==> src/rtl/uart_pkg.sv <==
// Shared UART definitions: receiver FSM states and frame line levels
// (the frame levels are also used by the transmitter).
package uart_pkg;

  typedef enum logic [1:0] {
    IDLE  = 2'd0,
    START = 2'd1,
    DATA  = 2'd2,
    STOP  = 2'd3
  } uart_rx_state_t;

  localparam logic START_BIT = 1'b0;
  localparam logic STOP_BIT  = 1'b1;

endpackage

==> src/rtl/uart_rx_sync.sv <==
// Two-flop synchronizer for the asynchronous rx pin plus falling-edge detect
// on the synchronized level.
module uart_rx_sync (
  input  logic clk,
  input  logic rst,
  input  logic rx,
  output logic rx_sync,
  output logic fall
);

  logic s1_q, s1_d;
  logic s2_q, s2_d;
  logic prev_q, prev_d;

  always_comb begin
    s1_d   = rx;
    s2_d   = s1_q;
    prev_d = s2_q;
  end

  // Reset to the idle-high level so leaving reset never looks like a start edge.
  always_ff @(posedge clk or posedge rst) begin
    if (rst) begin
      s1_q   <= 1'b1;
      s2_q   <= 1'b1;
      prev_q <= 1'b1;
    end else begin
      s1_q   <= s1_d;
      s2_q   <= s2_d;
      prev_q <= prev_d;
    end
  end

  assign rx_sync = s2_q;
  assign fall    = prev_q & ~s2_q;

endmodule

==> src/rtl/uart_receiver.sv <==
// Oversampling UART receiver: 8N1-style framing with DEPTH data bits, a
// one-word holding register on a valid/ready port, framing-error and overrun pulses.
module uart_receiver
  import uart_pkg::*;
#(
  parameter int DEPTH        = 5,
  parameter int CLKS_PER_BIT = 16
) (
  input  logic             clk,
  input  logic             rst,
  input  logic             rx,
  output logic [DEPTH-1:0] data_out,
  output logic             data_valid,
  input  logic             data_ready,
  output logic             frame_err,
  output logic             overrun
);

  localparam int CNT_W = $clog2(CLKS_PER_BIT);
  localparam int IDX_W = $clog2(DEPTH + 1);

  localparam logic [CNT_W-1:0] HALF_M1  = CNT_W'(CLKS_PER_BIT / 2 - 1);
  localparam logic [CNT_W-1:0] FULL_M1  = CNT_W'(CLKS_PER_BIT - 1);
  localparam logic [IDX_W-1:0] LAST_IDX = IDX_W'(DEPTH - 1);

  // Handshake: a word moves on any cycle where data_valid and data_ready are
  // both high; data_out holds steady while data_valid is high until that happens.

  logic rx_sync;
  logic fall;

  uart_rx_sync u_sync (
    .clk     (clk),
    .rst     (rst),
    .rx      (rx),
    .rx_sync (rx_sync),
    .fall    (fall)
  );

  uart_rx_state_t   state_q, state_d;
  logic [CNT_W-1:0] cnt_q, cnt_d;
  logic [IDX_W-1:0] idx_q, idx_d;
  logic [DEPTH-1:0] shift_q, shift_d;
  logic [DEPTH-1:0] hold_q, hold_d;
  logic             valid_q, valid_d;
  logic             ferr_q, ferr_d;
  logic             ovr_q, ovr_d;
  logic             pop;

  always_comb begin
    state_d = state_q;
    cnt_d   = cnt_q + 1'b1;
    idx_d   = idx_q;
    shift_d = shift_q;
    hold_d  = hold_q;
    valid_d = valid_q;
    ferr_d  = 1'b0;
    ovr_d   = 1'b0;
    pop     = valid_q & data_ready;

    if (pop) valid_d = 1'b0;

    case (state_q)
      IDLE: begin
        cnt_d = '0;
        if (fall) begin
          state_d = START;
          idx_d   = '0;
        end
      end
      START: begin
        // Mid-bit check of the start bit; a high level here was only a glitch.
        if (cnt_q == HALF_M1) begin
          cnt_d   = '0;
          idx_d   = '0;
          state_d = (rx_sync == START_BIT) ? DATA : IDLE;
        end
      end
      DATA: begin
        if (cnt_q == FULL_M1) begin
          cnt_d   = '0;
          shift_d = DEPTH'({rx_sync, shift_q} >> 1);
          idx_d   = idx_q + 1'b1;
          if (idx_q == LAST_IDX) begin
            state_d = STOP;
            idx_d   = '0;
          end
        end
      end
      STOP: begin
        if (cnt_q == FULL_M1) begin
          cnt_d   = '0;
          state_d = IDLE;
          if (rx_sync == STOP_BIT) begin
            if (!valid_q || pop) begin
              hold_d  = shift_q;
              valid_d = 1'b1;
            end else begin
              ovr_d = 1'b1;
            end
          end else begin
            ferr_d = 1'b1;
          end
        end
      end
      default: begin
        state_d = IDLE;
        cnt_d   = '0;
      end
    endcase
  end

  always_ff @(posedge clk or posedge rst) begin
    if (rst) begin
      state_q <= IDLE;
      cnt_q   <= '0;
      idx_q   <= '0;
      shift_q <= '0;
      hold_q  <= '0;
      valid_q <= 1'b0;
      ferr_q  <= 1'b0;
      ovr_q   <= 1'b0;
    end else begin
      state_q <= state_d;
      cnt_q   <= cnt_d;
      idx_q   <= idx_d;
      shift_q <= shift_d;
      hold_q  <= hold_d;
      valid_q <= valid_d;
      ferr_q  <= ferr_d;
      ovr_q   <= ovr_d;
    end
  end

  assign data_out   = hold_q;
  assign data_valid = valid_q;
  assign frame_err  = ferr_q;
  assign overrun    = ovr_q;

endmodule
==> config.mk <==
export PLATFORM = ihp-sg13g2
export DESIGN_NAME = uart_receiver
export DESIGN_NICKNAME = d
export VERILOG_FILES = /design/src/rtl/uart_pkg.sv /design/src/rtl/uart_rx_sync.sv /design/src/rtl/uart_receiver.sv
export SDC_FILE = /design/constraint.sdc
export NUM_CORES = 1
export LEC_CHECK = 0
export ABC_AREA = 1
export BUFFER_PORTS_ARGS = -buffer_cell sg13g2_buf_2
export CORE_AREA = 25 25 88 91
export CTS_CLUSTER_SIZE = 6
export DETAILED_ROUTE_END_ITERATION = 8
export DIE_AREA = 0 0 113 116
export PLACE_DENSITY = 0.73
export SETUP_SLACK_MARGIN = 0.3
export SYNTH_ARGS = -nofsm -noshare
export SYNTH_HDL_FRONTEND = slang
export SYNTH_SLANG_ARGS = --single-unit
==> constraint.sdc <==
create_clock -name clk -period 1.3 [get_ports clk]
set_clock_uncertainty 0.15 [all_clocks]
set_input_delay 0 -clock clk [delete_from_list [all_inputs] [get_ports clk]]
set_output_delay 0 -clock clk [all_outputs]
set_load 0.005 [all_outputs]
==> results.sh, run 1 <==
export IMPL_status="finished, final reports clean"
export IMPL_path_clk_slew_ns=0.08
export IMPL_cts_made_buffers=5
export IMPL_hp_class="register to register"
export IMPL_dp_hpwl_um=2160
export IMPL_grt_usage=0.0359
export IMPL_std_cell_rows=17
export IMPL_cpPeakStageDelay_ns=0.21
export IMPL_grt_ovfl_total=0
export IMPL_crit_path_end_kind="register"
export IMPL_cellLeakagePower_nw=114
export IMPL_relSlewSlack=0.910
export IMPL_place_congestion=0.501
export IMPL_syn_area_um2=1990
export IMPL_start_util=0.495
export IMPL_r2r_setup_slack_ns=0.18
export IMPL_diodes=0
export IMPL_fillers=207
export IMPL_hp_start="u_sync.s1_q$_DFF_PP1_"
export IMPL_start_kind="register"
export IMPL_yosysTopAreaCellShare=0.616
export IMPL_core_region_area_um2=4010
export IMPL_crit_path_max_fanout=8
export IMPL_synthFlopType="dfrbpq_1"
export IMPL_synth_area_per_cell_um2=17.9
export IMPL_worstPathRequired_ns=1.23
export IMPL_drc=0
export IMPL_cts_tree="done"
export IMPL_die_h_um=116
export IMPL_final_max_slew_viol_count=0
export IMPL_vias=868
export IMPL_grt_max_degree=9
export IMPL_yosysMostFrequentCell="dfrbpq_1"
export IMPL_irDropWorstVdd_uv=7260
export IMPL_fin_crit_sh=0.863
export IMPL_synth_cells=111
export IMPL_insertion_delay_ns=0.21
export IMPL_power_density_nw_per_um2=775
export IMPL_nNetsFinal=155
export IMPL_timing_rr_end="data_out[1]$_DFFE_PP0P_"
export IMPL_cp_common_cell="nand2_2"
export IMPL_rsz0062_at_grt="yes"
export IMPL_dpl_cell_area_um2=2110
export IMPL_yosysSeqAreaShare=0.616
export IMPL_htreeDepth=2
export IMPL_drive_gt1_frac=0.270
export IMPL_syn2layout_area_growth_pct=20.4
export IMPL_hold_violations=0
export IMPL_swShare=0.233
export IMPL_criticalPathCategory="register to register"
export IMPL_tns_ns=0
export IMPL_synthTopCellsByArea="dfrbpq_1, nand2_1, inv_1"
export IMPL_design_area_um2=2390
export IMPL_setup_viol=0
export IMPL_fin_crit_ns=1.12
export IMPL_grt_pass1_wl_um=5080
export IMPL_die_area_um2=13100
export IMPL_synth_fp_nets=115
export IMPL_critPathSlowestCell="dfrbpq_2"
export IMPL_drv_fanout=0
export IMPL_synth_common_cells="dfrbpq_1, nand2_1, inv_1"
export IMPL_synth_cell_types=19
export IMPL_wirelength_um=3130
export IMPL_drtIter0Drc=75
export IMPL_yosysWarnings=1
export IMPL_switchingPower_mw=0.431
export IMPL_path_cells="nand2_2 > nor3_2 > nand3b_1 > nor2b_2 > buf_8 > nand2_2 > o21ai_1"
export IMPL_tightest_slew_ns=0.225
export IMPL_antenna_left=0
export IMPL_worstReg2RegStart="cnt_q[0]$_DFF_PP0_"
export IMPL_clkPwrFrac=0.131
export IMPL_vias_per_cell=5.71
export IMPL_whs_path_depth=0
export IMPL_cts_sinks=25
export IMPL_power_share_sequential=0.662
export IMPL_synth_seq_cells=25
export IMPL_arrival_ns=1.05
export IMPL_clock_path_buffers=2
export IMPL_maxCapViolations=0
export IMPL_p_total_mw=1.85
export IMPL_yosysTopAreaCell="dfrbpq_1"
export IMPL_internal_power_mw=1.42
export IMPL_taps=0
export IMPL_first_pass_iters=4
export IMPL_antenna_found_initial=0
export IMPL_grt_pass1_vias=843
export IMPL_ios=12
export IMPL_portBuffers=11
export IMPL_combPwrFrac=0.207
export IMPL_min_to="u_sync.rx_sync$_DFF_PP1_"
export IMPL_die_w_um=113
export IMPL_max_freq_mhz=892
export IMPL_cts_root_buf="buf_2"
export IMPL_drt_wirelength_per_cell_um=20.6
export IMPL_r2r_cells=7
==> logic make-up (layout without fill, tap and decap cells) <==
logic type	Yosys count	count (layout)	synth area share
XOR/XNOR	1	1	0.00731
buffers and inverters	17	58	0.0566
flip-flops	25	25	0.616
AO/OA/AOI/OAI	10	10	0.0457
AND/OR/NAND/NOR	54	54	0.237
multiplexers	4	4	0.0365
==> worst max path at each step <==
stage | start | to | slack (ns)
2_1_floorplan | cnt_q[0]$_DFF_PP0_ | data_out[0]$_DFFE_PP0P_ | 0.26
3_3_place_gp | cnt_q[0]$_DFF_PP0_ | data_out[4]$_DFFE_PP0P_ | 0.16
3_5_place_dp | cnt_q[0]$_DFF_PP0_ | data_out[1]$_DFFE_PP0P_ | 0.1
4_1_cts | cnt_q[1]$_DFF_PP0_ | data_out[1]$_DFFE_PP0P_ | 0.18
5_1_grt | cnt_q[0]$_DFF_PP0_ | data_out[3]$_DFFE_PP0P_ | 0.09
6_report | cnt_q[0]$_DFF_PP0_ | data_out[1]$_DFFE_PP0P_ | 0.18
==> cell type report <==
| type | instances | area (um^2) | area share |
|---|---|---|---|
| clock buffers | 5 | 45.4 | 0.0190 |
| inverters | 16 | 90.7 | 0.0379 |
| clock inverters | 3 | 16.3 | 0.00683 |
| repair buffers | 34 | 330 | 0.138 |
| multi-input cells | 69 | 675 | 0.282 |
| flip-flops and latches | 25 | 1230 | 0.516 |
==> state kept, by name, indices dropped and copies added, names as in the netlist, 2 cells and up <==
name and count:
cnt_q 4, state_q 2, idx_q 3, data_out 5
shift_q 5
==> worst max-delay path, delay by kind of cell (launching register included) <==
kind | cells | cell delay [ns]
compound gates | 1 | 0.04
simple gates | 5 | 0.49
buf+inv | 1 | 0.11
flops | 1 | 0.21
==> power by group through the flow <==
| stage | combinational, mW | clock (mW) | sequential (mW) |
|---|---|---|---|
| floorplan | 0.222 | 0 | 1.23 |
| global placement | 0.272 | 0 | 1.24 |
| detailed placement | 0.286 | 0 | 1.24 |
| CTS | 0.367 | 0.255 | 1.22 |
| global route | 0.431 | 0.286 | 1.23 |
| finish | 0.383 | 0.243 | 1.23 |
==> placed cells by master (no fill, tap or decap), types with 2 or more instances in the layout <==
cell type | Yosys | final
buf_8 | 1 | 2
nand2_2 | 5 | 9
o21ai_1 | 9 | 9
nand3_1 | 4 | 4
dfrbpq_1 | 25 | 20
nor3_2 | 1 | 2
nor2_1 | 8 | 7
dlygate4sd3_1 | 0 | 3
nand2_1 | 22 | 18
inv_2 | 1 | 2
dfrbpq_2 | 0 | 5
buf_1 | 0 | 16
nor3_1 | 4 | 3
nand4_1 | 5 | 5
inv_1 | 15 | 17
mux2_1 | 4 | 4
nor2b_2 | 2 | 2
buf_2 | 0 | 18
==> metal layers <==
layer   track usage  wire [um]  vias to the layer above
Metal1            -          -                      459
Metal2       0.0977       1720                      381
Metal3       0.0504       1310                       28
Metal4            0        106                        0
Metal5            0          0                        -
==> per-stage QoR <==
step | cells | hold slack (ns) | setup WS [ns] | utilization
2_1_floorplan | 111 | -0.0992 | 0.263 | -
3_3_place_gp | 126 | -0.0391 | 0.156 | 0.525
3_5_place_dp | 126 | -0.0325 | 0.0994 | 0.525
4_1_cts | 151 | 0.0568 | 0.179 | 0.592
5_1_grt | 152 | 0.0642 | 0.0906 | 0.596
6_report | 152 | 0.0511 | 0.179 | 0.596
==> repair_timing <==
item                                    4_1_cts  5_1_grt
hold buffers                                  3        0
setup buffers                                14        1
endpoints found under the setup margin       14       18
hold endpoints to repair                      8        0
resized for setup                             7        6
pin swaps                                     3        3
Power figures use the tool's default switching activity.
==> inputs of run 2 (changes only) <==
CTS_BUF_LIST = sg13g2_buf_8   (was default)
==> run 2 against run 1 <==
Net effect: critical path depth increased by 4; combinational power is 8.9% higher; via count unchanged; sequential share of layout area fell by 2.1 points.
==> results.sh, run 2 (synthesized netlist as in run 1, its figures left out) <==
export IMPL_power_density_nw_per_um2=859
export IMPL_core_region_area_um2=4010
export IMPL_post_place_cells=126
export IMPL_antenna_left=0
export IMPL_tightest_slew_ns=0.224
export IMPL_layout_common_cells="dfrbpq_1, inv_1, buf_2"
export IMPL_final_max_slew_viol_count=0
export IMPL_cts_sinks=25
export IMPL_vias_per_cell=5.67
export IMPL_worstPathRequired_ns=1.17
export IMPL_clock_path_buffers=2
export IMPL_layout_commonest_cell="dfrbpq_1"
export IMPL_nNetsFinal=156
export IMPL_dp_hpwl_um=2160
export IMPL_fin_cells=153
export IMPL_drc=0
export IMPL_hold_violations=0
export IMPL_rsz0062_at_grt="yes"
export IMPL_htreeDepth=2
export IMPL_insertion_delay_ns=0.14
export IMPL_hp_class="input port to asynchronous set/reset pin"
export IMPL_design_area_um2=2490
export IMPL_criticalPathCategory="register to register"
export IMPL_timing_rr_end="cnt_q[1]$_DFF_PP0_"
export IMPL_drv_fanout=0
export IMPL_max_freq_mhz=865
export IMPL_status="finished, final reports clean"
export IMPL_fillers=196
export IMPL_first_pass_iters=4
export IMPL_worstReg2RegStart="cnt_q[0]$_DFF_PP0_"
export IMPL_grt_pass1_vias=849
export IMPL_die_area_um2=13100
export IMPL_path_clk_slew_ns=0.03
export IMPL_setup_viol=0
export IMPL_cts_root_buf="buf_8"
export IMPL_utilization=0.620
export IMPL_drt_wirelength_per_cell_um=21.1
export IMPL_std_cell_rows=17
export IMPL_arrival_ns=1.03
export IMPL_drtIter0Drc=44
export IMPL_place_congestion=0.501
export IMPL_die_h_um=116
export IMPL_diodes=0
export IMPL_r2r_setup_slack_ns=0.14
export IMPL_ios=12
export IMPL_dpl_cell_area_um2=2110
export IMPL_grt_max_degree=9
export IMPL_maxCapViolations=0
export IMPL_drive_gt1_frac=0.314
export IMPL_p_total_mw=2.14
export IMPL_cellLeakagePower_nw=113
export IMPL_wirelength_um=3220
export IMPL_die_w_um=113
export IMPL_fin_crit_sh=0.889
export IMPL_r2r_cells=11
export IMPL_start_util=0.495
export IMPL_cts_made_buffers=5
export IMPL_irDropWorstVdd_uv=4270
export IMPL_grt_usage=0.0370
export IMPL_cts_tree="done"
export IMPL_taps=0
export IMPL_grt_pass1_wl_um=5260
export IMPL_crit_path_max_fanout=4
export IMPL_antenna_found_initial=0
export IMPL_crit_path_end_kind="register"
export IMPL_fin_crit_ns=1.16
export IMPL_relSlewSlack=0.911
export IMPL_syn2layout_area_growth_pct=25.2
export IMPL_grt_ovfl_total=0
export IMPL_start_kind="register"
export IMPL_vias=868
export IMPL_tns_ns=0
export IMPL_portBuffers=11
==> run 2: changes by cell type in the layout (fill, tap and decap cells not counted), sizes merged <==
cell and change:
buf +2, dlygate4sd3 -1
==> run 2: worst max path at each step <==
stage	startpoint	end
2_1_floorplan	cnt_q[0]$_DFF_PP0_	data_out[0]$_DFFE_PP0P_
5_1_grt	cnt_q[0]$_DFF_PP0_	cnt_q[1]$_DFF_PP0_
6_report	cnt_q[0]$_DFF_PP0_	cnt_q[1]$_DFF_PP0_
4_1_cts	cnt_q[1]$_DFF_PP0_	idx_q[0]$_DFFE_PP0P_
3_5_place_dp	cnt_q[0]$_DFF_PP0_	data_out[1]$_DFFE_PP0P_
3_3_place_gp	cnt_q[0]$_DFF_PP0_	data_out[4]$_DFFE_PP0P_
==> run 2: worst max-delay path, cell delays in order (launching register included) <==
cell	delay, ns
dfrbpq_2	0.19
nand2_2	0.08
buf_1	0.08
buf_1	0.06
buf_1	0.06
buf_2	0.07
buf_2	0.07
buf_1	0.07
buf_1	0.07
buf_2	0.07
inv_1	0.04
nor3_2	0.03
==> run 2: per-stage QoR <==
step / hold slack (ns) / worst slack [ns]
after floorplan: -0.0992 / 0.263
after global placement: -0.0391 / 0.156
after detailed placement: -0.0325 / 0.0994
after CTS: 0.0486 / 0.182
after global routing: 0.0564 / 0.0963
final: 0.0479 / 0.144
==> run 2: power breakdown <==
part	internal (mW)	switching, mW
Sequential	1.18	0.0578
Combinational	0.186	0.231
Clock	0.291	0.187
==> run 2: what timing repair did <==
| action | 4_1_cts | 5_1_grt |
|---|---|---|
| endpoints found under the hold margin | 3 | 0 |
| endpoints found under the setup margin | 11 | 18 |
| gates resized for setup | 7 | 12 |
| setup buffers | 16 | 1 |
| pin swaps | 4 | 4 |
| hold buffers | 2 | 0 |
==> run 2: layout make-up <==
type                    instances  area [um^2]  share of cell area
clock buffers                   5          118              0.0474
multi-input cells              69          697               0.280
clock inverters                 3         16.3             0.00656
repair buffers                 35          336               0.135
flip-flops and latches         25         1230               0.495
inverters                      16         90.7              0.0365
==> run 2: per-layer routing <==
layer / vias to the layer above / wire [um] / GRT usage
Metal5: - / 0 / 0
Metal4: 0 / 131 / 0.00176
Metal3: 29 / 1300 / 0.0515
Metal2: 374 / 1790 / 0.0999
Metal1: 465 / - / -
